[config.mk]
export PLATFORM = asap7
export DESIGN_NAME = warmboot_sequencer
export DESIGN_NICKNAME = d
export VERILOG_FILES = /design/src/rtl/warmboot_sequencer.sv
export SDC_FILE = /design/constraint.sdc
export NUM_CORES = 1
export LEC_CHECK = 0
export BUFFER_PORTS_ARGS = -buffer_cell BUFx3_ASAP7_75t_R
export CAP_MARGIN = 40
export CORE_MARGIN = 2.5
export CORE_UTILIZATION = 60
export CORNER = TC
export DETAILED_ROUTE_END_ITERATION = 16
export GPL_ROUTABILITY_DRIVEN = 0
export PLACE_DENSITY = 0.81
export SETUP_SLACK_MARGIN = 30.0
export SYNTH_ARGS = -nofsm -noshare
export SYNTH_HDL_FRONTEND = slang
export SYNTH_SLANG_ARGS = --single-unit
[constraint.sdc]
# times in ps, capacitances in fF
create_clock -name clk -period 300 [get_ports clk]
set_input_delay 45 -clock clk [delete_from_list [all_inputs] [get_ports clk]]
set_output_delay 45 -clock clk [all_outputs]
set_load 1 [all_outputs]
[src/rtl/warmboot_sequencer.sv]
// Sequences SB_WARMBOOT: claims the shared SPI flash bus, wakes the flash with 0xAB,
// waits tRES, then pulses BOOT with the latched image select.
module warmboot_sequencer #(
  parameter int         SPI_DIV       = 4,
  parameter int         TRES_CYCLES   = 288,
  parameter int         BOOT_HOLD     = 16,
  parameter logic [1:0] DEFAULT_IMAGE = 2'b01
) (
  input  logic       clk,
  input  logic       resetn,
  input  logic       boot_req,
  input  logic [1:0] boot_image,
  input  logic       spi_busy,
  output logic       spi_grant,
  output logic       seq_sck,
  output logic       seq_so,
  output logic       seq_ss,
  output logic       wb_boot,
  output logic       wb_s1,
  output logic       wb_s0,
  output logic       busy
);

  localparam int MAX_AB = (SPI_DIV > TRES_CYCLES) ? SPI_DIV : TRES_CYCLES;
  localparam int MAX_C  = (MAX_AB > BOOT_HOLD) ? MAX_AB : BOOT_HOLD;
  localparam int CW     = (MAX_C > 1) ? $clog2(MAX_C) : 1;
  localparam logic [7:0] CMD_RES = 8'hAB;

  typedef enum logic [2:0] {
    S_IDLE, S_WAIT_BUS, S_CMD, S_TRES, S_BOOT, S_HALT
  } state_t;

  state_t        state_q, state_d;
  logic [CW-1:0] cnt_q, cnt_d;
  logic [2:0]    bit_q, bit_d;
  logic [6:0]    sh_q, sh_d;
  logic [1:0]    image_q, image_d;
  logic          grant_q, grant_d;
  logic          sck_q, sck_d;
  logic          so_q, so_d;
  logic          ss_q, ss_d;
  logic          wb_boot_q, wb_boot_d;
  logic          busy_q, busy_d;

  always_comb begin
    state_d   = state_q;
    cnt_d     = cnt_q;
    bit_d     = bit_q;
    sh_d      = sh_q;
    image_d   = image_q;
    grant_d   = grant_q;
    sck_d     = sck_q;
    so_d      = so_q;
    ss_d      = ss_q;
    wb_boot_d = wb_boot_q;
    busy_d    = busy_q;
    case (state_q)
      S_IDLE: begin
        if (boot_req) begin
          image_d = boot_image;
          busy_d  = 1'b1;
          state_d = S_WAIT_BUS;
        end
      end
      S_WAIT_BUS: begin
        // Never pre-empt the bootloader; take the bus only between its transactions.
        if (!spi_busy) begin
          grant_d = 1'b1;
          ss_d    = 1'b0;
          sck_d   = 1'b0;
          so_d    = CMD_RES[7];
          sh_d    = CMD_RES[6:0];
          cnt_d   = '0;
          bit_d   = '0;
          state_d = S_CMD;
        end
      end
      S_CMD: begin
        if (cnt_q == CW'(SPI_DIV - 1)) begin
          cnt_d = '0;
          if (!sck_q) begin
            sck_d = 1'b1;
          end else if (bit_q == 3'd7) begin
            sck_d   = 1'b0;
            so_d    = 1'b0;
            ss_d    = 1'b1;
            bit_d   = '0;
            state_d = S_TRES;
          end else begin
            sck_d = 1'b0;
            bit_d = bit_q + 3'd1;
            so_d  = sh_q[6];
            sh_d  = {sh_q[5:0], 1'b0};
          end
        end else begin
          cnt_d = cnt_q + 1'b1;
        end
      end
      S_TRES: begin
        if (cnt_q == CW'(TRES_CYCLES - 1)) begin
          cnt_d     = '0;
          wb_boot_d = 1'b1;
          state_d   = S_BOOT;
        end else begin
          cnt_d = cnt_q + 1'b1;
        end
      end
      S_BOOT: begin
        if (cnt_q == CW'(BOOT_HOLD - 1)) begin
          cnt_d     = '0;
          wb_boot_d = 1'b0;
          state_d   = S_HALT;
        end else begin
          cnt_d = cnt_q + 1'b1;
        end
      end
      S_HALT: ;
      default: state_d = S_IDLE;
    endcase
  end

  always_ff @(posedge clk) begin
    if (!resetn) begin
      state_q   <= S_IDLE;
      cnt_q     <= '0;
      bit_q     <= '0;
      sh_q      <= '0;
      image_q   <= DEFAULT_IMAGE;
      grant_q   <= 1'b0;
      sck_q     <= 1'b0;
      so_q      <= 1'b0;
      ss_q      <= 1'b1;
      wb_boot_q <= 1'b0;
      busy_q    <= 1'b0;
    end else begin
      state_q   <= state_d;
      cnt_q     <= cnt_d;
      bit_q     <= bit_d;
      sh_q      <= sh_d;
      image_q   <= image_d;
      grant_q   <= grant_d;
      sck_q     <= sck_d;
      so_q      <= so_d;
      ss_q      <= ss_d;
      wb_boot_q <= wb_boot_d;
      busy_q    <= busy_d;
    end
  end

  assign spi_grant = grant_q;
  assign seq_sck   = sck_q;
  assign seq_so    = so_q;
  assign seq_ss    = ss_q;
  assign wb_boot   = wb_boot_q;
  assign wb_s1     = image_q[1];
  assign wb_s0     = image_q[0];
  assign busy      = busy_q;

endmodule

[asap7_excerpts/config.mk]
# Excerpt of asap7/config.mk
# A value set with ?= is a default, which the design's own settings replace.
export DONT_USE_CELLS          = *x1p*_ASAP7* *xp*_ASAP7*
export DONT_USE_CELLS          += SDF* ICG*
export PLACE_DENSITY ?= 0.60
export MIN_ROUTING_LAYER       ?= M2
export MIN_CLK_ROUTING_LAYER   ?= M4
export MAX_ROUTING_LAYER       ?= M7
[asap7_excerpts/tech.lef]
# Excerpt of asap7/lef/asap7_tech_1x_201209.lef
LAYER M2
  TYPE ROUTING ;
  DIRECTION HORIZONTAL ;
  WIDTH 0.018 ;
  PITCH 0.045 0.036 ;
END M2
LAYER M3
  TYPE ROUTING ;
  DIRECTION VERTICAL ;
  PITCH 0.036 ;
  WIDTH 0.018 ;
END M3
LAYER M4
  TYPE ROUTING ;
  DIRECTION HORIZONTAL ;
  PITCH 0.048 ;
  WIDTH 0.024 ;
END M4
LAYER M5
  TYPE ROUTING ;
  DIRECTION VERTICAL ;
  PITCH 0.048 ;
  WIDTH 0.024 ;
END M5
LAYER M6
  TYPE ROUTING ;
  DIRECTION HORIZONTAL ;
  PITCH 0.064 ;
  WIDTH 0.032 ;
END M6
LAYER M7
  TYPE ROUTING ;
  DIRECTION VERTICAL ;
  PITCH 0.064 ;
  WIDTH 0.032 ;
  TYPE ROUTING ;
  DIRECTION VERTICAL ;
END M7
# Excerpt of asap7/lef/asap7sc7p5t_28_R_1x_220121a.lef
SITE asap7sc7p5t
  CLASS CORE ;
  SIZE 0.054 BY 0.270 ;
END asap7sc7p5t
[asap7_excerpts/setRC.tcl]
# Excerpt of asap7/setRC.tcl
# kohm/um and fF/um, for estimates until the routed wires are extracted.
set_layer_rc -layer M2 -resistance 4.62311E-02 -capacitance 1.84542E-01
set_layer_rc -layer M3 -resistance 3.63251E-02 -capacitance 1.53955E-01
set_layer_rc -layer M4 -resistance 2.03083E-02 -capacitance 1.89434E-01
set_layer_rc -layer M5 -resistance 1.93005E-02 -capacitance 1.71593E-01
set_layer_rc -layer M6 -resistance 1.18619E-02 -capacitance 1.76146E-01
set_layer_rc -layer M7 -resistance 1.25311E-02 -capacitance 1.47030E-01
set_wire_rc -signal -resistance 3.23151E-02 -capacitance 1.73323E-01
set_wire_rc -clock -resistance 5.13971E-02 -capacitance 1.44549E-01
[asap7_excerpts/cells.lib]
/* Excerpt of the cell library that the flow read, with its values unchanged. Cells: for some kinds
   of gate, the type with the most instances after synthesis of run 1. Some cells of the worst setup
   path after layout of run 1 are included. Delay tables are given for some arcs of that path, cut
   to the rows and columns near its slews and loads. Where several tables fit an arc's edges, the
   slowest sets its delay; tables that set no delay on this path are left out. Units and nominal
   conditions, the same in each file, are given once. Other cells, attributes and tables are
   omitted. */
/* asap7/lib/NLDM/asap7sc7p5t_AO_RVT_TT_nldm_211120.lib.gz */
library (asap7sc7p5t_AO_RVT_TT_nldm_211120) {
  delay_model : table_lookup;
  capacitive_load_unit (1,ff);
  leakage_power_unit : "1pW";
  time_unit : "1ps";
  voltage_unit : "1V";
  nom_temperature : 25;
  nom_voltage : 0.7;
  operating_conditions (PVT_0P7V_25C) {
    process : 1;
    temperature : 25;
    voltage : 0.7;
  }
  lu_table_template (delay_template_7x7_x1) {
    variable_1 : input_net_transition;
    variable_2 : total_output_net_capacitance;
  }
  cell (AO22x2_ASAP7_75t_R) {
    area : 0.1458;
    pin (Y) {
      direction : output;
      function : "(A1 * A2) + (B1 * B2)";
      timing () {
        related_pin : "A2";
        timing_sense : positive_unate;
        timing_type : combinational;
        when : "(A1 * !B1 * B2)";
        cell_fall (delay_template_7x7_x1) {
          index_1 ("10, 20, 40, 80");
          index_2 ("1.44, 2.88");
          values ( \
            "27.2748, 30.7822", \
            "29.8094, 33.3135", \
            "34.6502, 38.1389", \
            "42.0135, 45.7308" \
          );
        }
      }
    }
    pin (A1) {
      direction : input;
      capacitance : 0.510194;
      rise_capacitance : 0.510194;
      fall_capacitance : 0.509148;
    }
    pin (A2) {
      direction : input;
      capacitance : 0.558678;
      rise_capacitance : 0.552116;
      fall_capacitance : 0.558678;
    }
    pin (B1) {
      direction : input;
      capacitance : 0.546109;
      rise_capacitance : 0.546109;
      fall_capacitance : 0.537744;
    }
    pin (B2) {
      direction : input;
      capacitance : 0.584891;
      rise_capacitance : 0.584861;
      fall_capacitance : 0.584891;
    }
  }
}
/* asap7/lib/NLDM/asap7sc7p5t_INVBUF_RVT_TT_nldm_220122.lib.gz */
library (asap7sc7p5t_INVBUF_RVT_TT_nldm_211120) {
  cell (INVx1_ASAP7_75t_R) {
    area : 0.04374;
    leakage_power () {
      value : 51.1588;
    }
    pin (Y) {
      direction : output;
      function : "!A";
    }
    pin (A) {
      direction : input;
      capacitance : 0.619928;
      rise_capacitance : 0.619928;
      fall_capacitance : 0.619647;
    }
  }
}
/* asap7/lib/NLDM/asap7sc7p5t_SEQ_RVT_TT_nldm_220123.lib */
library (asap7sc7p5t_SEQ_RVT_TT_nldm_220123) {
  lu_table_template (delay_template_7x7) {
    variable_1 : input_net_transition;
    variable_2 : total_output_net_capacitance;
  }
  cell (DFFHQNx1_ASAP7_75t_R) {
    area : 0.2916;
    leakage_power () {
      value : 229.737;
    }
    pin (QN) {
      direction : output;
      function : "IQN";
      timing () {
        related_pin : "CLK";
        timing_sense : non_unate;
        timing_type : rising_edge;
        cell_fall (delay_template_7x7) {
          index_1 ("20, 40");
          index_2 ("1.44, 2.88, 5.76, 11.52");
          values ( \
            "55.6394, 63.9543, 76.3841, 97.0178", \
            "61.2689, 69.5821, 82.014, 102.663" \
          );
        }
      }
    }
    pin (CLK) {
      direction : input;
      capacitance : 0.474736;
      rise_capacitance : 0.474467;
      fall_capacitance : 0.474736;
    }
    pin (D) {
      direction : input;
      capacitance : 0.558822;
      rise_capacitance : 0.558822;
      fall_capacitance : 0.555706;
    }
    ff (IQN,IQNN) {
      clocked_on : "CLK";
      next_state : "!D";
    }
  }
}
/* asap7/lib/NLDM/asap7sc7p5t_SIMPLE_RVT_TT_nldm_211120.lib.gz */
library (asap7sc7p5t_SIMPLE_RVT_TT_nldm_211120) {
  lu_table_template (delay_template_7x7_x1) {
    variable_1 : input_net_transition;
    variable_2 : total_output_net_capacitance;
  }
  cell (NOR2x1_ASAP7_75t_R) {
    area : 0.08748;
    leakage_power () {
      value : 82.0628;
    }
    pin (Y) {
      direction : output;
      function : "(!A * !B)";
    }
    pin (A) {
      direction : input;
      capacitance : 1.00136;
      rise_capacitance : 0.963743;
      fall_capacitance : 1.00136;
    }
    pin (B) {
      direction : input;
      capacitance : 1.01718;
      rise_capacitance : 1.01718;
      fall_capacitance : 1.01471;
    }
  }
  cell (OR2x2_ASAP7_75t_R) {
    area : 0.08748;
    pin (Y) {
      direction : output;
      function : "(A) + (B)";
      timing () {
        related_pin : "A";
        timing_sense : positive_unate;
        timing_type : combinational;
        cell_fall (delay_template_7x7_x1) {
          index_1 ("5, 10, 20");
          index_2 ("1.44, 2.88");
          values ( \
            "23.2918, 26.7255", \
            "24.6665, 28.09", \
            "27.2694, 30.695" \
          );
        }
      }
    }
    pin (A) {
      direction : input;
      capacitance : 0.506717;
      rise_capacitance : 0.495458;
      fall_capacitance : 0.506717;
    }
    pin (B) {
      direction : input;
      capacitance : 0.520764;
      rise_capacitance : 0.520764;
      fall_capacitance : 0.519559;
    }
  }
  cell (OR4x2_ASAP7_75t_R) {
    area : 0.11664;
    pin (Y) {
      direction : output;
      function : "(A) + (B) + (C) + (D)";
      timing () {
        related_pin : "B";
        timing_sense : positive_unate;
        timing_type : combinational;
        cell_fall (delay_template_7x7_x1) {
          index_1 ("40, 80");
          index_2 ("1.44, 2.88, 5.76");
          values ( \
            "51.0508, 55.7372, 63.1759", \
            "59.5007, 64.3237, 71.7995" \
          );
        }
      }
    }
    pin (A) {
      direction : input;
      capacitance : 0.594252;
      rise_capacitance : 0.594252;
      fall_capacitance : 0.593237;
    }
    pin (B) {
      direction : input;
      capacitance : 0.551577;
      rise_capacitance : 0.539858;
      fall_capacitance : 0.551577;
    }
    pin (C) {
      direction : input;
      capacitance : 0.548324;
      rise_capacitance : 0.536945;
      fall_capacitance : 0.548324;
    }
    pin (D) {
      direction : input;
      capacitance : 0.565738;
      rise_capacitance : 0.553435;
      fall_capacitance : 0.565738;
    }
  }
}
; ---- Cells and area after synthesis of run 1, for the excerpt's cell types
[synth_cell_usage]
columns = cell, n, total_area_um2
row1 = DFFHQNx1, 30, 8.748
row2 = INVx1, 26, 1.137
row3 = NOR2x1, 13, 1.137
row4 = OR2x2, 6, 0.525
row5 = AO22x2, 1, 0.146
row6 = types not in the excerpt (28), 126, 13.734
row7 = total, 202, 25.428

; ---- Slew, load and delay along the final worst setup path of run 1
; Loads are pin plus wire capacitance. Wire resistance can move a delay away from a plain table lookup.
[layout_launch]
kind = register to register
launch_clock_arrival_ps = 50.3
[layout_arcs]
columns = cell, arc, edges, input_wire_delay_ps, input_transition_ps, output_load_fF, arc_delay_ps
row1 = DFFHQNx1, CLK->QN, rise->fall, 0.0, 29.3, 3.52, 69.2
row2 = OR4x2, B->Y, fall->fall, 0.4, 40.1, 3.36, 56.8
row3 = OR4x1, B->Y, fall->fall, 0.6, 24.8, 2.13, 45.8
row4 = AO22x2, A2->Y, fall->fall, 0.1, 24.5, 2.48, 33.3
row5 = OR2x2, A->Y, fall->fall, 0.2, 15.8, 2.17, 27.8
row6 = AO32x1, B1->Y, fall->fall, 0.3, 14.1, 0.71, 30.7
[layout_path_end]
arrival_time_ps = 315.5
required_time_ps = 347.4
slack_ps = 31.8

==> results of run 1 <==
worst max-delay path, cell delays in order, from the launching register on:
cell and delay (ps):
DFFHQNx1 69, OR4x2 57, OR4x1 46, AO22x2 33, OR2x2 28, AO32x1 31
worst max-delay path by stage:
| stage | end | slack, ps | cells past startpoint |
|---|---|---|---|
| final | cnt_q[8]$_SDFFE_PN0P_ | 32 | 5 |
| after floorplan | state_q[0]$_SDFFE_PN0P_ | 31 | 6 |
| after global routing | cnt_q[8]$_SDFFE_PN0P_ | 26 | 5 |
| after detailed placement | state_q[0]$_SDFFE_PN0P_ | 24 | 5 |
| after CTS | sh_q[2]$_SDFFE_PN0P_ | 30 | 5 |
| after global placement | state_q[0]$_SDFFE_PN0P_ | 31 | 5 |
synthesized netlist by cell type (7+ instances only):
cell type | count | area (um2)
AND3x1 | 12 | 1.05
AO32x1 | 7 | 0.816
OR3x1 | 8 | 0.700
NOR2x1 | 13 | 1.14
INVx1 | 26 | 1.14
OA21x2 | 10 | 1.02
AOI21x1 | 8 | 0.933
DFFHQNx1 | 30 | 8.75
AO21x1 | 12 | 1.05
AND2x2 | 9 | 0.787
NAND2x1 | 8 | 0.700
power breakdown:
part,total (mW),internal [mW],leakage [nW],switching (mW)
registers,0.186,0.166,6.69,0.0203
clock network,0.0808,0.0401,0.853,0.0408
logic,0.265,0.125,20.4,0.140
total,0.532,0.331,27.9,0.201
layer usage:
metal  track usage (%)  part of all wire (%)  up-vias
M6                   0                     0        0
M1                   -                     -      766
M7                   0                     0        -
M2                10.1                    39      991
M4                1.58                   8.4       17
M5                1.43                   3.7        0
M3                8.81                    48      113
sequential cells by signal, summed over array words and instances, names as in the netlist:
| register | count |
|---|---|
| bit_q | 3 |
| seq_ss | 1 |
| wb_boot | 1 |
| state_q | 3 |
| cnt_q | 9 |
| busy | 1 |
| spi_grant | 1 |
| image_q | 2 |
| sh_q | 7 |
| seq_sck | 1 |
| seq_so | 1 |
cell families (layout without fill, tap and decap cells):
family	after synthesis	after routing	synth area share (%)
AND/OR/NAND/NOR	74	74	28.9
AO/OA/AOI/OAI	58	58	26.9
buffers and inverters	38	66	8.49
flip-flops	30	30	34.4
XOR/XNOR	2	2	1.26
repair_timing:
| item | 4_1_cts | 5_1_grt |
|---|---|---|
| pin swaps | 1 | 7 |
| setup buffers | 1 | 7 |
| endpoints found under the setup margin | 9 | 12 |
| gates resized for setup | 2 | 1 |
layout make-up:
| class | count | area [um2] |
|---|---|---|
| Multi-Input combinational cell | 134 | 14.6 |
| Timing Repair Buffer | 32 | 2.92 |
| Clock buffer | 8 | 0.758 |
| Sequential cell | 30 | 8.76 |
| Inverter | 26 | 1.14 |
| Fill cell | 204 | 10.4 |
| Tap cell | 46 | 1.34 |
metrics by stage:
step / cell area (um2) / total power, mW / util (%) / setup WS, ps / hold WS [ps]
floorplan: 25.5 / 0.394 / - / 30.9 / 52.2
global placement: 27.9 / 0.428 / 69.9 / 30.5 / 53.9
detailed placement: 27.9 / 0.435 / 69.9 / 24.5 / 56.2
CTS: 28.8 / 0.511 / 72.1 / 30.4 / 20.7
global route: 29.5 / 0.552 / 73.8 / 25.9 / 17.4
finish: 29.5 / 0.532 / 73.8 / 31.8 / 21.2
layout by cell type, fill, tap and decap left out, types with 2 or more instances in the layout:
cell type and count:
AO21x1 12, XNOR2x2 2, AOI211x1 2, OR3x1 8, NAND2x1 8, AND3x1 12, DFFHQNx1 29, OA211x2 6
AND2x2 9, AOI21x1 8, OR4x1 4, NAND3x1 2, AND4x1 5, AOI221x1 3, INVx1 26, OR2x2 6
BUFx3 30, OAI21x1 5, OA21x2 10, BUFx2 6, BUFx6f 2, NOR2x1 13, AO22x2 2, AO32x1 7
AND5x2 2
==> reports/results.tsv, run 1 <==
stage	metric	value	unit
run_status	status	completed	
logic_synthesis	yosysSeqAreaShare	34.4	%
logic_synthesis	yosys_warnings	1	
sta	drv_slew	0	
logic_synthesis	syn_area	25.4	um2
setup_path	critPathKind	reg -> reg	
route	drt_iter0_drc	71	
placed_design	hpwl	363	um
setup_path	startpoint	cnt_q[1]$_SDFFE_PN0P_	
global_route	grt_max_degree	30	
setup_path	endpoint_kind	flip-flop	
clock_network	clkSinkCount	30	
floorplanning	core	39.9	um2
route	dr_wl_m3	236	um
sta	hold_viol_final	0	
sta	fin_setup_tns	0	ps
sta	tightest_slew	107	ps
sta	setup_viol	0	
floorplanning	die_y	11.5	um
route	first_pass_iters	3	
floorplanning	ios	14	
clock_network	cts_made_buffers	5	
route	drt-vias-per-instance	6.84	
sta	period_share	89.4	%
global_route	grt_pass1_vias	1761	
global_route	gr-total-overflow	0	
worst_hold_path	min_path_cells	2	
logic_synthesis	synthCells	202	
floorplanning	rows	23	
logic_synthesis	synth.distinct_cells	33	
setup_path	startpoint_type	flip-flop	
pwr	p_per_area	18100	nW/um2
placed_design	dp_cells	260	
setup_path	r2r_start	cnt_q[1]$_SDFFE_PN0P_	
finish	area_growth	15.9	%
route	wl	487	um
floorplanning	dieWidth	11.5	um
finish	antenna_cells	0	
clock_network	htreeDepth	2	
finish	final-instance-count-excl-fill	276	
global_route	track_usage	4.52	%
worst_hold_path	holdCritStartpoint	boot_image[1]	
setup_path	r2r-end	cnt_q[8]$_SDFFE_PN0P_	
pwr	peakVddDrop	7000	uV
route	drt-wirelength-per-cell	1.76	um
placed_design	io_buffers	13	
sta	period_minus_slack	268	ps
worst_hold_path	hold_class	in -> reg	
clock_network	ctsHoldBuffers	0	
floorplanning	start_util	63.7	%
clock_network	insertion_delay	50	ps
route	vias	1887	
job	maxCapViolCount	0	
setup_path	reg2reg_depth	5	
global_route	grt_pass1_wl	814	um
route	drc	0	
clock_network	clk_pin_slew_worst_paths	29	ps
logic_synthesis	avgSynthCellArea	0.126	um2
finish	fin_nets	235	
logic_synthesis	synth_ff_type	DFFHQNx1	
setup_path	r2r_slack	32	ps
route	ant_nets	0	
sta	max_clock_freq	3730	MHz
logic_synthesis	async_flop_share	0	%
setup_path	cp_data_required_time	347	ps
clock_network	cts_tree	built	
logic_synthesis	ys_seq_elements	30	
finish	drive_above_1_share	35.7	%
logic_synthesis	syn_nets	208	
sta	rsz0062_at_grt	yes	
pwr	p_leak	27.9	nW
clock_network	cts_buffer_depth	2	
setup_path	crit_fanout	4	
sta	skew	3.84	ps
floorplanning	dieArea	132	um2
worst_hold_path	holdPathEnd	image_q[1]$_SDFFE_PN0P_	
route	wl_m4	41	um
setup_path	cp_data_arrival_time	316	ps
sta	slew_headroom	66.4	%
route	wl_m2	192	um
clock_network	clockRootBuffer	BUFx2	
Power figures use the tool's default switching activity.
==> inputs of run 2 (changes only) <==
--- a/config.mk
+++ b/config.mk
@@ -5,14 +5,15 @@
 export SDC_FILE = /design/constraint.sdc
 export NUM_CORES = 1
 export LEC_CHECK = 0
+export ABC_AREA = 1
 export BUFFER_PORTS_ARGS = -buffer_cell BUFx3_ASAP7_75t_R
 export CAP_MARGIN = 40
 export CORE_MARGIN = 2.5
-export CORE_UTILIZATION = 60
+export CORE_UTILIZATION = 64
 export CORNER = TC
 export DETAILED_ROUTE_END_ITERATION = 16
 export GPL_ROUTABILITY_DRIVEN = 0
-export PLACE_DENSITY = 0.81
+export PLACE_DENSITY = 0.86
 export SETUP_SLACK_MARGIN = 30.0
 export SYNTH_ARGS = -nofsm -noshare
 export SYNTH_HDL_FRONTEND = slang
==> constraint.sdc (replaced) <==
# times in ps, capacitances in fF
create_clock -name clk -period 340 [get_ports clk]
set_input_delay 51 -clock clk [delete_from_list [all_inputs] [get_ports clk]]
set_output_delay 51 -clock clk [all_outputs]
set_load 1 [all_outputs]
==> reports/results.tsv, run 2 <==
stage	metric	value	unit	change
logic_synthesis	synth_most_common_cell	INVx1		
pwr	clkPwrFrac	11.0	%	-4.2 points
finish	largest-register	cnt_q		
sta	slew_headroom	55.4	%	-11 points
clock_network	htreeDepth	2		unchanged
logic_synthesis	syn_area	26.3	um2	+3.3%
sta	max_clock_freq	3340	MHz	-10%
clock_network	insertion_delay	50	ps	about the same
global_route	gr-total-overflow	0		unchanged
pwr	finalPower	0.487	mW	-8.5%
sta	hold_viol_final	0		unchanged
floorplanning	start_util	70.0	%	+6.3 points
sta	rsz0062_at_grt	no		
logic_synthesis	async_flop_share	0	%	unchanged
logic_synthesis	yosys_warnings	1		unchanged
global_route	grt_pass1_vias	1643		-6.7%
logic_synthesis	synth_area_leader_cell	DFFHQNx1		
pwr	p_sw_share	45.9	%	+8.0 points
finish	register_area	8.78	um2	+0.17%
sta	period_share	87.9	%	-1.4 points
sta	fin_setup_tns	0	ps	unchanged
route	wl_m4	41	um	unchanged
pwr	seqPwrFrac	33.1	%	-1.9 points
route	drt-vias-per-instance	6.26		-8.5%
setup_path	startpoint_type	flip-flop		
clock_network	cts_tree	built		
route	drt-wirelength-per-cell	1.58	um	-11%
sta	fin_ws	41.0	ps	+9.15 ps
finish	final_area	29.8	um2	+1.1%
clock_network	cts_buffer_depth	2		unchanged
floorplanning	ios	14		unchanged
logic_synthesis	synthTopCellsByCount	INVx1 (37), NAND2x1 (33), DFFHQNx1 (30)		
setup_path	endpoint_kind	flip-flop		
route	drc	0		unchanged
clock_network	clkSinkCount	30		unchanged
job	maxCapViolCount	0		unchanged
pwr	comb_power_share	55.9	%	+6.1 points
placed_design	io_buffers	13		unchanged
clock_network	clockRootBuffer	BUFx2		
global_route	track_usage	4.16	%	-0.36 points
finish	final-instance-count-excl-fill	281		+1.8%
setup_path	critPathKind	reg -> reg		
pwr	p_int	0.263	mW	-20%
floorplanning	rows	22		-4.3%
logic_synthesis	synth_top_area_share	33.3	%	-1.1 points
clock_network	clk_pin_slew_worst_paths	26	ps	-3 ps
sta	tightest_slew	143	ps	+35.2 ps
route	wl_m2	183	um	-4.7%
worst_hold_path	hold_class	in -> reg		
route	first_pass_iters	2		-1
finish	final_common_cell	INVx1		
run_status	status	completed		
setup_path	reg2reg_depth	9		+4
floorplanning	dieArea	130	um2	-1.8%
placed_design	dp_slack	32.1	ps	+7.62 ps
logic_synthesis	yosysSeqAreaShare	33.3	%	-1.1 points
pwr	switching_power	0.223	mW	+11%
setup_path	r2r_start	state_q[0]$_SDFFE_PN0P_		
sta	drv_slew	0		unchanged
finish	fin_nets	243		+3.4%
pwr	peakVddDrop	6260	uV	-11%
logic_synthesis	synth_ff_type	DFFHQNx1		
finish	multi_input_area	15.7	um2	+7.6%
clock_network	cts_made_buffers	5		unchanged
floorplanning	dieWidth	11.4	um	-0.89%
finish	reg.largest.list	cnt_q x9, sh_q x7		
logic_synthesis	ys_seq_elements	30		unchanged
floorplanning	core	37.5	um2	-6.0%
route	dr_wl_m3	213	um	-9.7%
setup_path	cp_data_required_time	377	ps	+30 ps
floorplanning	die_y	11.4	um	-0.89%
global_route	grt_pass1_wl	735	um	-9.7%
sta	period_minus_slack	299	ps	+30.8 ps
setup_path	startpoint	state_q[0]$_SDFFE_PN0P_		
finish	final_cell_mix	INVx1 (37), NAND2x1 (33), DFFHQNx1 (28)		
setup_path	r2r-end	bit_q[2]$_SDFFE_PN0P_		
finish	area_growth	13.4	%	
sta	skew	4.78	ps	+0.938 ps
placed_design	hpwl	358	um	-1.3%
placed_design	dp_cells	271		+4.2%
logic_synthesis	synth.distinct_cells	23		-30%
setup_path	r2r_slack	41	ps	+9 ps
finish	n_fill_cell	192		-5.9%
finish	antenna_cells	0		unchanged
pwr	p_per_area	16300	nW/um2	-9.5%
route	drt_iter0_drc	22		-69%
logic_synthesis	synthCells	213		+5.4%
route	ant_nets	0		unchanged
logic_synthesis	synth.area.top_cells	DFFHQNx1 (33%), NAND2x1 (11%), AOI21x1 (9.8%), NAND3x1 (7.3%), INVx1 (6.2%)		
logic_synthesis	syn_nets	219		+5.3%
pwr	p_leak	25.1	nW	-9.9%
logic_synthesis	avgSynthCellArea	0.123	um2	-2.0%
clock_network	ctsHoldBuffers	0		unchanged
placed_design	placed_cell_area	28.8	um2	+3.0%
setup_path	cp_data_arrival_time	336	ps	+21 ps
global_route	grt_max_degree	14		-53%
finish	drive_above_1_share	21.5	%	-14 points
setup_path	crit_fanout	5		+1
sta	setup_viol	0		unchanged
route	vias	1758		-6.8%
finish	largest_register_ffs	9		unchanged
setup_path	endpoint	bit_q[2]$_SDFFE_PN0P_		
route	wl	443	um	-9.0%
==> run 2: layout make-up <==
type	count	share of cell area, %
multi-input cells	141	52.5
flip-flops and latches	30	29.5
repair buffers	21	6.36
inverters	38	5.63
well taps	44	4.31
clock buffers	7	1.71
==> run 2: worst min path at each step <==
stage                                 from                 endpoint  slack, ps  cells after the start
floorplan           spi_grant$_SDFFE_PN0P_   spi_grant$_SDFFE_PN0P_         52                      1
global placement    spi_grant$_SDFFE_PN0P_   spi_grant$_SDFFE_PN0P_         53                      1
detailed placement  spi_grant$_SDFFE_PN0P_   spi_grant$_SDFFE_PN0P_         55                      1
CTS                          boot_image[1]  image_q[1]$_SDFFE_PN0P_         19                      2
global route                 boot_image[1]  image_q[1]$_SDFFE_PN0P_         16                      2
finish                       boot_image[1]  image_q[1]$_SDFFE_PN0P_         21                      2
==> run 2: power groups by stage <==
stage                     logic [mW]  clock network (mW)  registers [mW]
after floorplan                0.223                   0           0.163
after global placement         0.254                   0           0.166
after detailed placement       0.258                   0           0.166
after CTS                      0.260              0.0544           0.162
after global routing           0.285              0.0579           0.162
final                          0.272              0.0538           0.161
==> run 2: repair_timing <==
item                                    4_1_cts  5_1_grt
hold endpoints to repair                      0        0
gates resized for setup                       1        4
setup buffers                                 0        3
endpoints found under the setup margin        1       17
==> run 2: critical path, cell delays in order, from the launching register on <==
cell and delay [ps]:
DFFHQNx2 74, INVx1 28, NAND2x1 18, NOR2x1 19, NAND2x1 15, NAND2x1 31
NOR3x1 39, NAND2x1 34, NAND2x1 15, NOR2x1 11
==> run 2: cells by family after synthesis <==
logic type	Yosys count	synth area share [%]
xor gates and xnor gates	3	1.83
buffers and inverters	42	8.05
DFF	30	33.3
AOI/OAI and AO/OA	55	24.1
and+or+nand+nor	83	32.7
==> run 2: per-stage QoR <==
| stage | hold slack [ps] | utilization, % |
|---|---|---|
| after global routing | 15.9 | 79.4 |
| after global placement | 53.3 | 76.6 |
| after detailed placement | 54.9 | 76.6 |
| after floorplan | 52.1 | - |
| after CTS | 19.4 | 78.0 |
| final | 20.8 | 79.4 |
==> run 2: routing by layer <==
metal	part of all wire, %	vias up	global-route usage (%)
M6	0	0	0
M3	48	59	7.91
M7	0	-	0
M4	9.3	11	2.21
M5	1.1	0	0.823
M1	-	729	-
M2	41	959	9.25
==> inputs of run 3 (changes only) <==
--- a/config.mk
+++ b/config.mk
@@ -9,11 +9,12 @@
 export BUFFER_PORTS_ARGS = -buffer_cell BUFx3_ASAP7_75t_R
 export CAP_MARGIN = 40
 export CORE_MARGIN = 2.5
-export CORE_UTILIZATION = 64
+export CORE_UTILIZATION = 65
 export CORNER = TC
+export CTS_BUF_LIST = BUFx4_ASAP7_75t_R
 export DETAILED_ROUTE_END_ITERATION = 16
 export GPL_ROUTABILITY_DRIVEN = 0
-export PLACE_DENSITY = 0.86
+export PLACE_DENSITY = 0.87
 export SETUP_SLACK_MARGIN = 30.0
 export SYNTH_ARGS = -nofsm -noshare
 export SYNTH_HDL_FRONTEND = slang
==> reports/results.tsv, run 3 (synthesis gave the netlist of run 2 again) <==
stage	metric	value	unit	change
floorplanning	die_y	11.4	um	-0.44%
setup_path	r2r_start	state_q[2]$_SDFFE_PN0P_		
clock_network	cts_tree	built		
placed_design	io_buffers	13		unchanged
sta	period_minus_slack	303	ps	+4.09 ps
sta	hold_viol_final	0		unchanged
clock_network	clk_pin_slew_worst_paths	19	ps	-7 ps
job	maxCapViolCount	0		unchanged
clock_network	cts_made_buffers	5		unchanged
clock_network	htreeDepth	2		unchanged
global_route	gr-total-overflow	0		unchanged
global_route	grt_pass1_wl	734	um	-0.14%
setup_path	startpoint	state_q[2]$_SDFFE_PN0P_		
route	drt-vias-per-instance	6.27		+0.18%
worst_hold_path	hold_class	in -> reg		
setup_path	endpoint	sh_q[4]$_SDFFE_PN0P_		
sta	fin_setup_tns	0	ps	unchanged
clock_network	cts_buffer_depth	2		unchanged
floorplanning	core	37.5	um2	unchanged
finish	multi_input_area	15.7	um2	+0.37%
global_route	track_usage	4.48	%	+0.32 points
route	drt-wirelength-per-cell	1.58	um	about the same
finish	final_cell_mix	INVx1 (37), NAND2x1 (32), DFFHQNx1 (28)		
global_route	grt_pass1_vias	1680		+2.3%
finish	area_growth	14.9	%	
finish	drive_above_1_share	22.9	%	+1.4 points
setup_path	cp_data_arrival_time	352	ps	+16 ps
run_status	status	completed		
route	drt_iter0_drc	12		-45%
route	first_pass_iters	2		unchanged
route	drc	0		unchanged
floorplanning	dieArea	129	um2	-0.88%
setup_path	r2r-end	sh_q[4]$_SDFFE_PN0P_		
clock_network	clkSinkCount	30		unchanged
sta	slew_headroom	56.6	%	+1.2 points
pwr	p_per_area	16800	nW/um2	+2.9%
setup_path	critPathKind	reg -> reg		
setup_path	reg2reg_depth	8		-1
finish	largest-register	cnt_q		
placed_design	placed_cell_area	28.7	um2	-0.20%
route	ant_nets	0		unchanged
finish	fin_nets	245		+0.82%
finish	register_area	8.78	um2	unchanged
route	vias	1780		+1.3%
placed_design	hpwl	350	um	-2.2%
floorplanning	rows	22		unchanged
pwr	peakVddDrop	5890	uV	-5.9%
floorplanning	start_util	70.0	%	unchanged
setup_path	crit_fanout	9		+4
clock_network	ctsHoldBuffers	0		unchanged
sta	rsz0062_at_grt	no		
setup_path	cp_data_required_time	389	ps	+12 ps
sta	skew	2.86	ps	-1.91 ps
clock_network	insertion_delay	55	ps	+4 ps
route	wl	448	um	+1.1%
setup_path	r2r_slack	37	ps	-4 ps
sta	setup_viol	0		unchanged
pwr	finalPower	0.507	mW	+4.2%
global_route	grt_max_degree	14		unchanged
finish	reg.largest.list	cnt_q x9, sh_q x7		
sta	max_clock_freq	3300	MHz	-1.4%
setup_path	startpoint_type	flip-flop		
finish	largest_register_ffs	9		unchanged
finish	antenna_cells	0		unchanged
setup_path	endpoint_kind	flip-flop		
sta	period_share	89.2	%	+1.2 points
sta	tightest_slew	139	ps	-3.70 ps
finish	final_common_cell	INVx1		
floorplanning	dieWidth	11.4	um	-0.44%
finish	n_fill_cell	181		-5.7%
sta	drv_slew	0		unchanged
finish	final_area	30.2	um2	+1.3%
floorplanning	ios	14		unchanged
clock_network	clockRootBuffer	BUFx4		
pwr	p_leak	25.8	nW	+2.6%
## run 3: cell count changes in the layout (fill, tap and decap cells not counted), sizes merged
cell / previous run / this run
INV: 38 / 40
BUF: 28 / 29
## run 3: routing by layer
metal | up-vias | wire [um] | global-route usage (%)
M1 | 734 | - | -
M2 | 966 | 170 | 9.80
M3 | 72 | 216 | 7.97
M4 | 8 | 54 | 3.05
M5 | 0 | 7 | 1.17
M6 | 0 | 0 | 0
M7 | - | 0 | 0
## run 3: final cells by class
type	instances	area share, %
sequential	30	29.1
tap	44	4.25
inverter	38	5.55
clock inverter	2	0.386
multi-input combinational	141	52.1
timing repair buffer	23	6.66
clock buffer	6	2.03
## run 3: worst min-delay path by stage
stage | startpoint | endpoint | depth (start not counted)
finish | boot_image[1] | image_q[1]$_SDFFE_PN0P_ | 2
CTS | boot_image[1] | image_q[1]$_SDFFE_PN0P_ | 2
floorplan | spi_grant$_SDFFE_PN0P_ | spi_grant$_SDFFE_PN0P_ | 1
detailed placement | spi_grant$_SDFFE_PN0P_ | spi_grant$_SDFFE_PN0P_ | 1
global placement | spi_grant$_SDFFE_PN0P_ | spi_grant$_SDFFE_PN0P_ | 1
global route | boot_image[1] | image_q[1]$_SDFFE_PN0P_ | 2
## run 3: what timing repair did
item / in CTS / in global routing
resized for setup: 1 / 5
pin swaps: 0 / 1
setup buffers: 0 / 5
setup endpoints to repair: 5 / 19
## run 3: where the power goes
group	switching, mW	leakage [nW]	total [mW]	internal [mW]
sequential	0.0164	6.75	0.162	0.145
clock	0.0360	0.819	0.0691	0.0331
combinational	0.175	18.2	0.276	0.101
total	0.228	25.8	0.507	0.279
## run 3: metrics by stage
step / instances / utilization (%) / setup slack [ps] / hold slack (ps)
2_1_floorplan: 213 / - / 55.2 / 52.1
3_3_place_gp: 271 / 76.5 / 35.7 / 53.8
3_5_place_dp: 271 / 76.5 / 22.1 / 55.0
4_1_cts: 279 / 78.4 / 31.4 / 18.2
5_1_grt: 284 / 80.5 / 27.1 / 15.9
6_report: 284 / 80.5 / 36.9 / 18.6
## run 3: critical path, stage by stage (launching register included)
cell      delay [ps]
DFFHQNx2          71
NAND2x2           18
NOR2x2            30
INVx2             20
AOI21x1           38
NOR3x1            42
BUFx3             39
NAND3x1           21
AOI21x1           13
